File: config.mk
export PLATFORM = asap7
export DESIGN_NAME = pixel_array_ctrl
export DESIGN_NICKNAME = d
export VERILOG_FILES = /design/src/rtl/pixel_array_ctrl.sv
export SDC_FILE = /design/constraint.sdc
export NUM_CORES = 1
export LEC_CHECK = 0
export ABC_AREA = 1
export BUFFER_PORTS_ARGS = -buffer_cell BUFx2_ASAP7_75t_R
export CAP_MARGIN = 20
export CELL_PAD_IN_SITES_DETAIL_PLACEMENT = 1
export CELL_PAD_IN_SITES_GLOBAL_PLACEMENT = 1
export CORE_MARGIN = 2
export CORE_UTILIZATION = 30
export CORNER = WC
export CTS_CLUSTER_DIAMETER = 15
export CTS_CLUSTER_SIZE = 12
export DETAILED_ROUTE_END_ITERATION = 6
export HOLD_SLACK_MARGIN = 8.0
export PLACE_DENSITY = 0.61
export REMOVE_ABC_BUFFERS = 1
export SYNTH_ARGS = -nofsm -noshare
export SYNTH_HDL_FRONTEND = slang
export SYNTH_SLANG_ARGS = --single-unit
File: constraint.sdc
# times in ps, capacitances in fF
create_clock -name clk -period 1051 [get_ports clk]
set_input_delay 105.1 -clock clk [delete_from_list [all_inputs] [get_ports clk]]
set_output_delay 105.1 -clock clk [all_outputs]
set_load 2 [all_outputs]
File: src/rtl/pixel_array_ctrl.sv
// Frame sequencer for a 2x2 pixel array: erase, expose, ramp conversion,
// then per-pixel readout onto a valid/ready stream.
module pixel_array_ctrl #(
  parameter int ERASE_CYCLES  = 5,
  parameter int EXPOSE_CYCLES = 255
) (
  input  logic       clk,
  input  logic       reset_n,
  input  logic       START,
  output logic       BUSY,
  output logic       ERASE,
  output logic       RESET,
  output logic       EXPOSE,
  output logic       RAMP_EN,
  output logic       READ1,
  output logic       READ2,
  output logic       READ3,
  output logic       READ4,
  output logic [7:0] DATA_OUT,
  output logic       DATA_OE,
  input  logic [7:0] DATA_IN,
  output logic [7:0] PIX_DATA,
  output logic [1:0] PIX_IDX,
  output logic       PIX_VALID,
  input  logic       PIX_READY,
  output logic       FRAME_DONE
);

  typedef enum logic [2:0] {
    S_IDLE,
    S_ERASE,
    S_EXPOSE,
    S_CONVERT,
    S_TURN,
    S_RD_SETTLE,
    S_RD_CAPTURE,
    S_RD_OUT
  } state_t;

  localparam logic [15:0] ERASE_LAST  = 16'(ERASE_CYCLES - 1);
  localparam logic [15:0] EXPOSE_LAST = 16'(EXPOSE_CYCLES - 1);
  localparam logic [15:0] CONV_LAST   = 16'd255;

  state_t      state;
  state_t      state_nxt;
  logic [15:0] timer;
  logic [1:0]  idx;
  logic        rd_en;
  logic        xfer;

  assign xfer = (state == S_RD_OUT) && PIX_READY;

  // State register
  always_ff @(posedge clk or negedge reset_n) begin
    if (!reset_n) state <= S_IDLE;
    else          state <= state_nxt;
  end

  // Phase timer; restarts on every state change, low byte is the ramp count
  always_ff @(posedge clk or negedge reset_n) begin
    if (!reset_n) begin
      timer <= '0;
    end else if (state_nxt != state) begin
      timer <= '0;
    end else if (state inside {S_ERASE, S_EXPOSE, S_CONVERT}) begin
      timer <= timer + 16'd1;
    end
  end

  // Pixel index, captured code and end-of-frame pulse
  always_ff @(posedge clk or negedge reset_n) begin
    if (!reset_n) begin
      idx        <= '0;
      PIX_DATA   <= '0;
      PIX_IDX    <= '0;
      FRAME_DONE <= 1'b0;
    end else begin
      FRAME_DONE <= xfer && (idx == 2'd3);
      if (state == S_TURN) begin
        idx <= '0;
      end else if (xfer && (idx != 2'd3)) begin
        idx <= idx + 2'd1;
      end
      if (state == S_RD_CAPTURE) begin
        PIX_DATA <= DATA_IN;
        PIX_IDX  <= idx;
      end
    end
  end

  // Next-state decode
  always_comb begin
    state_nxt = state;
    unique case (state)
      S_IDLE:       if (START) state_nxt = S_ERASE;
      S_ERASE:      if (timer == ERASE_LAST) state_nxt = S_EXPOSE;
      S_EXPOSE:     if (timer == EXPOSE_LAST) state_nxt = S_CONVERT;
      S_CONVERT:    if (timer == CONV_LAST) state_nxt = S_TURN;
      S_TURN:       state_nxt = S_RD_SETTLE;
      S_RD_SETTLE:  state_nxt = S_RD_CAPTURE;
      S_RD_CAPTURE: state_nxt = S_RD_OUT;
      S_RD_OUT: begin
        if (PIX_READY) begin
          state_nxt = (idx == 2'd3) ? S_IDLE : S_RD_SETTLE;
        end
      end
      default:      state_nxt = S_IDLE;
    endcase
  end

  // Output decode; bus drive and read strobes live in disjoint states
  always_comb begin
    BUSY      = (state != S_IDLE);
    ERASE     = 1'b0;
    RESET     = 1'b0;
    EXPOSE    = 1'b0;
    RAMP_EN   = 1'b0;
    DATA_OE   = 1'b0;
    DATA_OUT  = '0;
    PIX_VALID = 1'b0;
    rd_en     = 1'b0;
    unique case (state)
      S_ERASE: begin
        ERASE = 1'b1;
        RESET = 1'b1;
      end
      S_EXPOSE: EXPOSE = 1'b1;
      S_CONVERT: begin
        RAMP_EN  = 1'b1;
        DATA_OE  = 1'b1;
        DATA_OUT = timer[7:0];
      end
      S_RD_SETTLE, S_RD_CAPTURE: rd_en = 1'b1;
      S_RD_OUT: PIX_VALID = 1'b1;
      default: ;
    endcase
    READ1 = rd_en && (idx == 2'd0);
    READ2 = rd_en && (idx == 2'd1);
    READ3 = rd_en && (idx == 2'd2);
    READ4 = rd_en && (idx == 2'd3);
  end

endmodule

-- Word-level counts from Yosys, hierarchy flattened
Index checks and enable logic that the tools add are counted.
- memories kept: 0
- input bits: 12
- bits in registers: 32
- latch bits: 0
- logic and storage cells: 54
- output and inout bits: 30
- memory bits (writable): 0
- ROM bits: 0
- add/subtract/negate cells: 2
- muxes and demuxes: 17
- bitwise logic cells: 0
- equality and inequality tests: 15
- div/mod/pow operators: 0
- order comparisons: 0
- reduce and logical (&&, ||, !) cells: 14
- multipliers: 0
- shifts and indexed selects: 0
- operator list (kind ; count):
    16-bit by 8-bit == test with 1-bit output, second input constant ; 2
    16-bit 2-to-1 mux ; 2
    3-bit case mux with 8 select lines ; 1
    3-bit 2-to-1 mux ; 6
    16-bit by 1-bit adder with 16-bit output, second input constant ; 1
    16-bit by 3-bit == test with 1-bit output, second input constant ; 1
    3-bit == test, second input constant ; 4
    8-bit 2-to-1 mux ; 1
    1-bit logical AND ; 7
    3-bit by 2-bit == test with 1-bit output, second input constant ; 2
    3-bit nonzero test ; 2
    1-bit 2-to-1 mux ; 5
    2-bit == test, second input constant ; 2
    2-bit 2-to-1 mux ; 2
    2-bit nonzero test ; 2
    3-bit by 1-bit == test with 1-bit output, second input constant ; 1
    3-bit logical NOT ; 1
    3-bit != test ; 1
    2-bit by 1-bit adder with 2-bit output, second input constant ; 1
    2-bit by 1-bit == test with 1-bit output, second input constant ; 1
    2-bit logical NOT ; 1
    2-bit != test, second input constant ; 1
    2-bit OR reduction ; 1

-- Depth between registers and ports, before layout
Gate-level depths: netlist of the first run.
- depth after elaboration: 6
- mapped depth: 12
- gate-level depth less buffers: 10

-- Worst setup path before layout of the first run
No wires, ideal clock.
- path kind: flip-flop to flip-flop
- start: register timer[0]
- end: register timer[10]
- buffers on the path: 1
- library setup time: 35.0 ps
- stages on the path, launching flop included: 12
- clock period less this slack: 490.2 ps
- data required time: 1016.0 ps
- arrival: 455.2 ps
- slack: 560.8 ps
- cells stage by stage: DFFASRHQNx1 -> NOR2x2 -> NAND2x2 -> NOR2x2 -> INVx1 -> OAI21x1 -> NAND2x1 -> NOR2x1 -> AOI21x1 -> OAI21x1 -> BUFx12f -> NOR2x2
- longest elaborated chain between the ends: 5
- elaborated cells between the ends (all ways): 12
- classes of those cells: 1 x add/sub; 4 x eq/ne; 6 x mux; 1 x reduce/logical
- RTL lines (item ; line ; RTL):
    start, declared ; 46 ; logic [15:0] timer;
    start signal, assigned ; 66 ; timer <= timer + 16'd1;
    16-bit by 8-bit == test with 1-bit output (tied with other cells) ; 98 ; S_CONVERT: if (timer == CONV_LAST) state_nxt = S_TURN;
    3-bit 2-to-1 mux (on tied branches) ; 98, 96, 97 ;
    3-bit case mux with 8 select lines ; 94 ; unique case (state)
    3-bit != test ; 63 ; end else if (state_nxt != state) begin
    16-bit 2-to-1 mux or 2-bit nonzero test (tied branches) ; - ;
Parallel ways exist; a longest one is shown, timed or not. The select of a mux whose other input is x is not followed.
A chain may end at the register's enable or synchronous reset.

-- Final worst setup path of the first run
- start: register state[0]
- end: register timer[15]
- longest elaborated chain between the ends: 4
- elaborated cells between the ends (all ways): 18
- classes of those cells: 8 x eq/ne; 7 x mux; 3 x reduce/logical
- RTL lines (item ; line ; RTL):
    start, declared ; 44 ; state_t state;
    start signal, assigned ; 56 ; else state <= state_nxt;
    3-bit == test (tied with other cells) ; 94 ;
    3-bit case mux with 8 select lines ; 94 ;
    3-bit != test ; 63 ;
    16-bit 2-to-1 mux or 2-bit nonzero test (tied branches) ; - ;
Parallel ways exist; a longest one is shown, timed or not.

==> results.txt, run 1 <==
----------------------------------------------------
[Clocking]
  Hold-fix buffer count after cts ... 0
  Clk buf depth ... 2
  Total CTS buffers ... 5
  Clock Latency Late Sink ... 79 ps
  CTS tree ... done
  CTS sink cnt ... 32
  Number of cells upsized or downsized after cts ... 0
  Clk root buf ... BUFx2_ASAP7_75t_R
  Clock transition at the registers of the reported paths ... 55 ps
  Postcts setup bufs ... 0
  Total number of H-tree levels ... 2

[Floorplan]
  Number of ports placed on the die boundary ... 42
  Number of placement rows ... 38
  Die extent in y ... 14.45 µm
  Initial Util ... 0.3078
  Chip width ... 14.45 µm
  Area of the core region ... 106.4 µm²
  Die Footprint ... 208.7 µm²

[Logic synthesis]
  Leading register cell type out of synthesis ... DFFASRHQNx1_ASAP7_75t_R
  Area share of the largest cell type after synthesis ... 0.3704
  Synthesis warning total ... 1
  Cell type contributing the most total cell area after synthesis ... DFFASRHQNx1_ASAP7_75t_R
  Simple logic cell fraction of the synthesized area ... 0.3629
  Cell with the most instances after synthesis ... NOR2x1_ASAP7_75t_R
  Synthesized area divided by synthesized cell count ... 0.1342 µm²
  Fraction of registers with async set/reset ... 1.000
  Share of the synthesized netlist area taken by xor and xnor gates ... 0.05922
  Ranking of synthesized cells by area ... DFFASRHQNx1_ASAP7_75t_R, NOR2x1_ASAP7_75t_R, NAND2x1_ASAP7_75t_R
  Cell area after synthesis ... 32.75 µm²
  Sequential area share after synthesis ... 0.3704
  Adder-cell share of the synthesized area ... 0
  Fraction of the mapped netlist area in compound gates ... 0.1060
  Top cells by instance count after synthesis ... NOR2x1_ASAP7_75t_R, DFFASRHQNx1_ASAP7_75t_R, INVx1_ASAP7_75t_R
  Number of distinct library cells after synthesis ... 30
  Post-Synthesis Cells ... 244
  Largest family of logic cells by synthesized area ... simple AND/OR/NAND/NOR gates
  Register bit count reported by yosys ... 32

[STA]
  Maximum operating frequency ... 1.569 GHz
  Worst-Margin Slew ... 266.3 ps
  Ratio of final minimum period to clock period ... 0.6066
  Tightest slew margin relative to the limit ... 0.1679
  Total setup violations reported at the end of the flow ... 0
  Post-layout min period ... 637.5 ps
  Total negative slack for setup checks ... 0 ps
  Final slew viol count ... 0
  Final hold viol count ... 0
  Clk_skew ... 7.968 ps
  Setup repair after global routing missed its margin ... false

[Route]
  Number of vias after detailed routing ... 2038
  Post-detailed-route DRC marker count ... 0
  Final ANT Viol Nets ... 0
  Mean routed wirelength per cell ... 1.684 µm
  Routed WL ... 655 µm
  Count of routing violations after the opening detailed-route iteration ... 22
  Number of search-and-repair iterations in the first detailed-routing pass ... 2
  Routed via count divided by cell count ... 5.239

[Worst setup path]
  Signal arrival time at the worst endpoint ... 710 ps
  Crit path capture type ... flip-flop
  Worst Path Required ... 1123 ps
  Type of the setup path with the least slack ... reg2reg
  Crit-path max FO ... 11
  Nature of the critical path startpoint ... flip-flop

[Power]
  Maximum ir drop on the vdd rail ... 0.5053 mV
  Final total power ... 0.00003726 W
  Pwr dens ... 966.8 nW/µm²
  P_leak ... 477.3 nW

[Final layout]
  Layout net count ... 324
  Proportion of layout cells with a drive suffix above 1 ... 0.3163
  Sequential cell area in the final layout ... 12.13 µm²
  Final non-filler cell total ... 389
  Area Overhead vs Synth ... 17.67%
  Area of the multi-input gates ... 17.29 µm²
  Fin util ... 0.3623
  Diodes inserted ... 0
  Filler instances ... 643

[Placed design]
  HPWL reported at the end of detailed placement ... 526 µm
  Placed Cells ... 381
  Buffers on Ports ... 41
  Global placer's final weighted congestion ... 0.5284

[Global routing]
  Pin count of the biggest net entering global routing ... 33
  Overall Global Routing Usage ... 0.03996
  Aggregate global routing overflow ... 0
  Number of global-route vias before repair ... 2098
  Global-route wire length before repair ... 1.099 mm

[Min path]
  Class of the worst hold path ... in2reg

[Flow run]
  Total of max-cap violations ... 0

[Run status]
  Status ... completed

----------------------------------------------------
## routing by layer
| layer | track usage | wire length, µm | up-vias |
|---|---|---|---|
| M1 | - | - | 843 |
| M2 | 0.09247 | 301 | 1118 |
| M3 | 0.07605 | 296 | 59 |
| M4 | 0.01830 | 46 | 18 |
| M5 | 0.008217 | 11 | 0 |
| M6 | 0 | 0 | 0 |
| M7 | 0 | 0 | - |
## stage by stage
| stage | worst slack, ps | instance area [µm²] | hold slack (ps) |
|---|---|---|---|
| 2_1_floorplan | 436.0 | 32.53 | 76.85 |
| 3_5_place_dp | 417.5 | 37.81 | 113.1 |
| 6_report | 413.5 | 38.53 | 45.68 |
| 3_3_place_gp | 423.1 | 37.81 | 112.2 |
| 4_1_cts | 410.6 | 38.53 | 40.98 |
| 5_1_grt | 386.6 | 38.53 | 35.68 |
## where the power goes
group | internal (W) | leakage [nW] | switching, W | total (W)
Sequential | 0.0000162 | 62.7 | 0 | 0.0000163
Combinational | 0.000000487 | 403 | 0.00000151 | 0.00000240
Clock | 0.00000766 | 11.4 | 0.0000109 | 0.0000186
Total | 0.0000244 | 477 | 0.0000124 | 0.0000373
## logic make-up after synthesis
group           after synthesis
other cells                   1
buf+inv                      46
simple gates                120
flops                        32
xor+xnor                     12
compound gates               33
## final timing paths
check / from / cells after the start / slack (ps) / to
max: state[0] / 10 / 413 / timer[15]
min: DATA_IN[0] / 2 / 46 / PIX_DATA[0]
max reg2reg: state[0] / 10 / 413 / timer[15]
max in group asynchronous: reset_n / 1 / 937 / timer[13]
min in group asynchronous: reset_n / 1 / 60 / idx[0]
min reg2reg: PIX_DATA[2] / 2 / 112 / PIX_DATA[2]
## sequential cells by signal (all words and copies together) (netlist names)
| name | cells |
|---|---|
| timer | 16 |
| PIX_DATA | 8 |
| PIX_IDX | 2 |
| FRAME_DONE | 1 |
| idx | 2 |
| state | 3 |
## cell usage in the layout, fill, tap and decap left out
| master | n |
|---|---|
| AND2x2_ASAP7_75t_R | 10 |
| AND3x1_ASAP7_75t_R | 7 |
| AO21x1_ASAP7_75t_R | 12 |
| AO32x1_ASAP7_75t_R | 1 |
| AOI21x1_ASAP7_75t_R | 8 |
| BUFx10_ASAP7_75t_R | 1 |
| BUFx2_ASAP7_75t_R | 47 |
| DFFASRHQNx1_ASAP7_75t_R | 32 |
| INVx1_ASAP7_75t_R | 30 |
| INVx3_ASAP7_75t_R | 2 |
| INVx4_ASAP7_75t_R | 3 |
| INVx8_ASAP7_75t_R | 1 |
| NAND2x1_ASAP7_75t_R | 28 |
| NAND2x2_ASAP7_75t_R | 6 |
| NAND3x1_ASAP7_75t_R | 1 |
| NOR2x1_ASAP7_75t_R | 40 |
| NOR2x2_ASAP7_75t_R | 15 |
| NOR3x1_ASAP7_75t_R | 1 |
| OA21x2_ASAP7_75t_R | 2 |
| OAI21x1_ASAP7_75t_R | 10 |
| OR2x2_ASAP7_75t_R | 1 |
| OR3x1_ASAP7_75t_R | 10 |
| OR4x1_ASAP7_75t_R | 1 |
| TIEHIx1_ASAP7_75t_R | 32 |
| XNOR2x2_ASAP7_75t_R | 3 |
| XOR2x1_ASAP7_75t_R | 1 |
| XOR2x2_ASAP7_75t_R | 8 |
## final cells by class
cell class              instances  area share
well taps                      76     0.05751
tie cells                      32     0.03632
clock buffers                   6     0.01476
flip-flops and latches         32      0.3148
clock inverters                 2    0.004162
multi-input cells             165      0.4487
inverters                      34     0.04427
repair buffers                 42     0.07946
## worst max-delay path, stage by stage (launching register included)
cell	delay [ps]
DFFASRHQNx1_ASAP7_75t_R	164
INVx8_ASAP7_75t_R	31
NAND2x2_ASAP7_75t_R	36
NOR2x2_ASAP7_75t_R	43
OAI21x1_ASAP7_75t_R	34
NAND2x1_ASAP7_75t_R	22
NOR2x1_ASAP7_75t_R	26
AOI21x1_ASAP7_75t_R	20
OAI21x1_ASAP7_75t_R	102
BUFx2_ASAP7_75t_R	112
NOR2x1_ASAP7_75t_R	32
(Power assumes the default switching activity.)
==> run 2: changes to the inputs <==
--- a/config.mk
+++ b/config.mk
@@ -17,7 +17,7 @@
 export CTS_CLUSTER_SIZE = 12
 export DETAILED_ROUTE_END_ITERATION = 6
 export HOLD_SLACK_MARGIN = 8.0
-export PLACE_DENSITY = 0.61
+export PLACE_DENSITY = 0.63
 export REMOVE_ABC_BUFFERS = 1
 export SYNTH_ARGS = -nofsm -noshare
 export SYNTH_HDL_FRONTEND = slang
==> constraint.sdc (replaced) <==
# times in ps, capacitances in fF
create_clock -name clk -period 545 [get_ports clk]
set_input_delay 54.5 -clock clk [delete_from_list [all_inputs] [get_ports clk]]
set_output_delay 54.5 -clock clk [all_outputs]
set_load 2 [all_outputs]
==> results.txt, run 2 (same netlist as run 1, synthesis figures left out) <==
----------------------------------------------------
[Run status]
  Status ... completed (unchanged)

[Clocking]
  Clock transition at the registers of the reported paths ... 52 ps (was 55 ps)
  Postcts setup bufs ... 0 (unchanged)
  Clk buf depth ... 2 (unchanged)
  Clk root buf ... BUFx2_ASAP7_75t_R (unchanged)
  Total CTS buffers ... 5 (unchanged)
  Total number of H-tree levels ... 2 (unchanged)
  Clock Latency Late Sink ... 79 ps (about the same)
  CTS tree ... done (unchanged)
  CTS sink cnt ... 32 (unchanged)

[Final layout]
  Area Overhead vs Synth ... 21.24% (was 17.67%)
  Filler instances ... 686 (was 643)
  Proportion of layout cells with a drive suffix above 1 ... 0.3476 (was 0.3163)
  Largest register FFs ... 16 (unchanged)
  Diodes inserted ... 0 (unchanged)
  Most frequent cells in the layout ... BUFx2_ASAP7_75t_R, NOR2x1_ASAP7_75t_R, DFFASRHQNx1_ASAP7_75t_R, TIEHIx1_ASAP7_75t_R, INVx1_ASAP7_75t_R (unchanged)
  Register with the most flip-flops ... timer (unchanged)
  Area of the multi-input gates ... 17.29 µm² (unchanged)
  Sequential cell area in the final layout ... 12.13 µm² (unchanged)
  Most common library cell in the layout ignoring fill and taps ... BUFx2_ASAP7_75t_R (unchanged)
  Fin util ... 0.3732 (was 0.3623)
  Leading registers by flop count ... timer (16), PIX_DATA (8), state (3) (unchanged)
  Layout net count ... 339 (was 324)

[Worst setup path]
  Crit path capture type ... flip-flop (unchanged)
  Ordered cell list for the critical path ... NOR2x2 -> NAND2x2 -> NOR2x2 -> INVx1 -> OAI21x1 -> NAND2x1 -> NOR2x1 -> AOI21x1 -> OAI21x1 -> BUFx6f -> NOR2x1 (was INVx8 -> NAND2x2 -> NOR2x2 -> OAI21x1 -> NAND2x1 -> NOR2x1 -> AOI21x1 -> OAI21x1 -> BUFx2 -> NOR2x1)
  Reg-to-Reg Start ... timer[0] (was state[0])
  Reg2reg end ... timer[15] (unchanged)
  Worst Path Required ... 596 ps (was 1123 ps)
  Worst Reg-to-Reg Cells ... 11 (was 10)
  Nature of the critical path startpoint ... flip-flop (unchanged)
  Type of the setup path with the least slack ... reg2reg (unchanged)
  Slowest-stage cell, CP ... DFFASRHQNx1_ASAP7_75t_R (unchanged)
  Signal arrival time at the worst endpoint ... 559 ps (was 710 ps)
  Crit-path max FO ... 16 (was 11)
  Max stage delay on crit path ... 132 ps (was 164 ps)
  Worst R2R Setup Slack ... 37 ps (was 413 ps)

[STA]
  Clk_skew ... 8.034 ps (was 7.968 ps)
  Worst-Margin Slew ... 222.1 ps (was 266.3 ps)
  Final hold viol count ... 0 (unchanged)
  Total setup violations reported at the end of the flow ... 0 (unchanged)
  Final hold slack ... 10.40 ps (was 45.68 ps)
  Setup repair after global routing missed its margin ... false (unchanged)
  Final slew viol count ... 0 (unchanged)
  Minimum setup slack in the final design ... 36.76 ps (was 413.5 ps)
  Post-layout min period ... 508.2 ps (was 637.5 ps)
  Ratio of final minimum period to clock period ... 0.9326 (was 0.6066)
  Maximum operating frequency ... 1.968 GHz (was 1.569 GHz)
  Total negative slack for setup checks ... 0 ps (unchanged)
  Tightest slew margin relative to the limit ... 0.3059 (was 0.1679)

[Floorplan]
  Initial Util ... 0.3078 (unchanged)
  Chip width ... 14.45 µm (unchanged)
  Area of the core region ... 106.4 µm² (unchanged)
  Die extent in y ... 14.45 µm (unchanged)
  Number of ports placed on the die boundary ... 42 (unchanged)
  Number of placement rows ... 38 (unchanged)
  Die Footprint ... 208.7 µm² (unchanged)

[Placed design]
  Buffers on Ports ... 41 (unchanged)
  HPWL reported at the end of detailed placement ... 508.9 µm (was 526 µm)
  Global placer's final weighted congestion ... 0.5422 (was 0.5284)
  Worst setup timing slack at the placement stage ... 42.15 ps (was 417.5 ps)

[Route]
  Mean routed wirelength per cell ... 1.611 µm (was 1.684 µm)
  Final ANT Viol Nets ... 0 (unchanged)
  Routed WL ... 651 µm (was 655 µm)
  Number of search-and-repair iterations in the first detailed-routing pass ... 2 (unchanged)
  Post-detailed-route DRC marker count ... 0 (unchanged)
  Number of vias after detailed routing ... 2112 (was 2038)
  Count of routing violations after the opening detailed-route iteration ... 14 (was 22)
  Routed via count divided by cell count ... 5.228 (was 5.239)

[Global routing]
  Overall Global Routing Usage ... 0.03902 (was 0.03996)
  Number of global-route vias before repair ... 2089 (was 2098)
  Aggregate global routing overflow ... 0 (unchanged)
  Global-route wire length before repair ... 1.064 mm (was 1.099 mm)
  Pin count of the biggest net entering global routing ... 33 (unchanged)

[Power]
  P_leak ... 502.2 nW (was 477.3 nW)
  Maximum ir drop on the vdd rail ... 0.7430 mV (was 0.5053 mV)
  Pwr dens ... 1804 nW/µm² (was 966.8 nW/µm²)

[Min path]
  Class of the worst hold path ... in2async (was in2reg)

[Flow run]
  Total of max-cap violations ... 0 (unchanged)

----------------------------------------------------
[run 2: changes by cell type in the layout (fill, tap and decap cells not counted)]
cell,change
BUFx6f_ASAP7_75t_R,+1
BUFx2_ASAP7_75t_R,+14
[run 2: report_power, final]
part | internal [W] | total (W) | switching (W) | leakage [nW]
sequential | 0.0000313 | 0.0000313 | 0 | 62.7
clock | 0.0000148 | 0.0000352 | 0.0000204 | 11.4
combinational | 0.00000158 | 0.00000513 | 0.00000313 | 428
total | 0.0000476 | 0.0000716 | 0.0000235 | 502
[run 2: metrics by stage]
step                      cells    power, W  area (µm²)
after detailed placement    387  0.00003673       38.32
after global placement      387  0.00003673       38.32
after floorplan             263  0.00003433       32.53
final                       404  0.00007162       39.70
after global routing        404  0.00007507       39.70
after CTS                   403  0.00007272       39.63
[run 2: worst max-delay path, delay by kind of cell, from the launching register on]
kind / cells / cell delay [ps]
compound gates: 3 / 71
buf+inv: 2 / 69
flops: 1 / 132
simple gates: 6 / 197
[run 2: cell type report]
type / count / area share
inverters: 34 / 0.04297
flip-flops and latches: 32 / 0.3055
well taps: 76 / 0.05582
tie cells: 32 / 0.03526
multi-input cells: 165 / 0.4355
clock buffers: 6 / 0.01432
repair buffers: 57 / 0.1065
clock inverters: 2 / 0.004040
[run 2: how the worst max path moves through the flow]
stage                   from   endpoint  depth (start not counted)
floorplan           state[0]   timer[0]                          9
global placement    timer[0]   timer[0]                         11
detailed placement  timer[0]   timer[4]                         11
CTS                 timer[0]  timer[15]                         11
global route        timer[0]  timer[15]                         11
finish              timer[0]  timer[15]                         11
[run 2: per-layer routing]
layer | GRT usage | vias to the layer above | wire length, µm
M7 | 0 | - | 0
M5 | 0.008599 | 0 | 12
M3 | 0.07262 | 68 | 295
M2 | 0.09141 | 1154 | 298
M1 | - | 873 | -
M4 | 0.01830 | 17 | 45
M6 | 0 | 0 | 0
[run 2: timing repair]
item	CTS	global route
hold endpoints to repair	8	1
gates resized for setup	0	0
hold buffers	8	1
==> run 3: changes to the inputs <==
--- a/config.mk
+++ b/config.mk
@@ -9,7 +9,7 @@
 export BUFFER_PORTS_ARGS = -buffer_cell BUFx2_ASAP7_75t_R
 export CAP_MARGIN = 20
 export CELL_PAD_IN_SITES_DETAIL_PLACEMENT = 1
-export CELL_PAD_IN_SITES_GLOBAL_PLACEMENT = 1
+export CELL_PAD_IN_SITES_GLOBAL_PLACEMENT = 2
 export CORE_MARGIN = 2
 export CORE_UTILIZATION = 30
 export CORNER = WC
@@ -17,7 +17,7 @@
 export CTS_CLUSTER_SIZE = 12
 export DETAILED_ROUTE_END_ITERATION = 6
 export HOLD_SLACK_MARGIN = 8.0
-export PLACE_DENSITY = 0.63
+export PLACE_DENSITY = 0.73
 export REMOVE_ABC_BUFFERS = 1
 export SYNTH_ARGS = -nofsm -noshare
 export SYNTH_HDL_FRONTEND = slang
==> results.txt, run 3 (same netlist as run 1, synthesis figures left out) <==
----------------------------------------------------
[Run status]
  Status ... completed (unchanged)

[STA]
  Total negative slack for setup checks ... 0 ps (unchanged)
  Final hold viol count ... 0 (unchanged)
  Setup repair after global routing missed its margin ... false (unchanged)
  Final hold slack ... 7.298 ps (was 10.40 ps)
  Total setup violations reported at the end of the flow ... 0 (unchanged)
  Tightest slew margin relative to the limit ... 0.2873 (was 0.3059)
  Final slew viol count ... 0 (unchanged)
  Worst-Margin Slew ... 228.1 ps (was 222.1 ps)
  Clk_skew ... 8.073 ps (was 8.034 ps)
  Maximum operating frequency ... 1.997 GHz (was 1.968 GHz)
  Ratio of final minimum period to clock period ... 0.9190 (was 0.9326)
  Post-layout min period ... 500.8 ps (was 508.2 ps)
  Minimum setup slack in the final design ... 44.15 ps (was 36.76 ps)

[Final layout]
  Filler instances ... 670 (was 686)
  Most frequent cells in the layout ... BUFx2_ASAP7_75t_R, NOR2x1_ASAP7_75t_R, DFFASRHQNx1_ASAP7_75t_R, TIEHIx1_ASAP7_75t_R, INVx1_ASAP7_75t_R (unchanged)
  Register with the most flip-flops ... timer (unchanged)
  Diodes inserted ... 0 (unchanged)
  Sequential cell area in the final layout ... 12.13 µm² (unchanged)
  Most common library cell in the layout ignoring fill and taps ... BUFx2_ASAP7_75t_R (unchanged)
  Layout net count ... 344 (was 339)
  Area Overhead vs Synth ... 22.35% (was 21.24%)
  Proportion of layout cells with a drive suffix above 1 ... 0.3574 (was 0.3476)
  Area of the multi-input gates ... 17.29 µm² (unchanged)
  Largest register FFs ... 16 (unchanged)
  Leading registers by flop count ... timer (16), PIX_DATA (8), state (3) (unchanged)

[Clocking]
  Clock Latency Late Sink ... 79 ps (about the same)
  CTS tree ... done (unchanged)
  Total CTS buffers ... 5 (unchanged)
  Clk root buf ... BUFx2_ASAP7_75t_R (unchanged)
  Number of cells upsized or downsized after cts ... 0 (unchanged)
  Clock transition at the registers of the reported paths ... 53 ps (was 52 ps)
  Total number of H-tree levels ... 2 (unchanged)
  CTS sink cnt ... 32 (unchanged)
  Clk buf depth ... 2 (unchanged)

[Floorplan]
  Die extent in y ... 14.45 µm (unchanged)
  Die Footprint ... 208.7 µm² (unchanged)
  Chip width ... 14.45 µm (unchanged)
  Number of placement rows ... 38 (unchanged)
  Area of the core region ... 106.4 µm² (unchanged)
  Initial Util ... 0.3078 (unchanged)
  Number of ports placed on the die boundary ... 42 (unchanged)

[Global routing]
  Number of global-route vias before repair ... 2198 (was 2089)
  Aggregate global routing overflow ... 0 (unchanged)
  Overall Global Routing Usage ... 0.04002 (was 0.03902)
  Global-route wire length before repair ... 1.084 mm (was 1.064 mm)
  Pin count of the biggest net entering global routing ... 33 (unchanged)

[Min path]
  Class of the worst hold path ... in2async (unchanged)

[Worst setup path]
  Crit path capture type ... output port (was flip-flop)
  Crit-path max FO ... 6 (was 16)
  Signal arrival time at the worst endpoint ... 446 ps (was 559 ps)
  Type of the setup path with the least slack ... reg2out (was reg2reg)
  Worst Path Required ... 491 ps (was 596 ps)
  Nature of the critical path startpoint ... flip-flop (unchanged)

[Route]
  Post-detailed-route DRC marker count ... 0 (unchanged)
  Number of vias after detailed routing ... 2112 (unchanged)
  Count of routing violations after the opening detailed-route iteration ... 43 (was 14)
  Mean routed wirelength per cell ... 1.636 µm (was 1.611 µm)
  Routed via count divided by cell count ... 5.164 (was 5.228)
  Number of search-and-repair iterations in the first detailed-routing pass ... 2 (unchanged)
  Final ANT Viol Nets ... 0 (unchanged)
  Routed WL ... 669 µm (was 651 µm)

[Placed design]
  Buffers on Ports ... 41 (unchanged)
  HPWL reported at the end of detailed placement ... 532.4 µm (was 508.9 µm)
  Worst setup timing slack at the placement stage ... 55.96 ps (was 42.15 ps)
  Global placer's final weighted congestion ... 0.5276 (was 0.5422)

[Power]
  Maximum ir drop on the vdd rail ... 0.8219 mV (was 0.7430 mV)
  Pwr dens ... 1785 nW/µm² (was 1804 nW/µm²)
  P_leak ... 510.6 nW (was 502.2 nW)

[Flow run]
  Total of max-cap violations ... 0 (unchanged)

----------------------------------------------------
-- run 3: path summary, 6_finish.rpt --
path / slack, ps / endpoint / depth (start not counted) / startpoint
min in group clk: 23 / PIX_DATA[2] / 3 / DATA_IN[2]
worst min-delay path: 7 / idx[0] / 1 / reset_n
worst max-delay path: 44 / READ2 / 6 / state[0]
max in group asynchronous: 478 / timer[6] / 1 / reset_n
worst min register to register: 112 / PIX_DATA[4] / 2 / PIX_DATA[4]
worst max register to register: 50 / timer[4] / 11 / state[0]
-- run 3: cell type report --
class,count,area share
Clock buffer,6,0.01419
Clock inverter,2,0.004003
Inverter,34,0.04258
Multi-Input combinational cell,165,0.4316
Sequential cell,32,0.3028
Tap cell,76,0.05531
Tie cell,32,0.03493
Timing Repair Buffer,62,0.1146
-- run 3: per-layer routing --
metal  track usage  share of wire  routed length (µm)  vias up
M7               0              0                   0        -
M4         0.01793          0.070                  47       22
M1               -              -                   -      883
M3         0.08175           0.48                 321       75
M5         0.01013          0.022                  15        0
M6               0              0                   0        0
M2         0.08475           0.42                 284     1132
-- run 3: critical path: stages (launching register included) --
cell and delay (ps):
DFFASRHQNx1_ASAP7_75t_R 97, BUFx2_ASAP7_75t_R 61, NAND2x1_ASAP7_75t_R 36, BUFx2_ASAP7_75t_R 42
AND3x1_ASAP7_75t_R 54, AND3x1_ASAP7_75t_R 43, BUFx2_ASAP7_75t_R 33
-- run 3: what timing repair did --
action,in CTS,in global routing
setup buffers,0,0
endpoints found under the hold margin,8,1
hold buffers,8,1
-- run 3: where the power goes --
| part | leakage, nW | internal, W | switching, W | total, W |
|---|---|---|---|---|
| logic | 436 | 0.00000157 | 0.00000314 | 0.00000515 |
| clock network | 11.4 | 0.0000147 | 0.0000203 | 0.0000350 |
| registers | 62.7 | 0.0000313 | 0 | 0.0000313 |
-- run 3: per-stage QoR --
stage | util | cell area, µm² | instances | total power [W]
after floorplan | - | 32.53 | 263 | 0.00003433
after global placement | 0.3636 | 38.68 | 392 | 0.00003672
after detailed placement | 0.3636 | 38.68 | 392 | 0.00003672
after CTS | 0.3760 | 39.99 | 408 | 0.00007280
after global routing | 0.3766 | 40.07 | 409 | 0.00007526
final | 0.3766 | 40.07 | 409 | 0.00007150
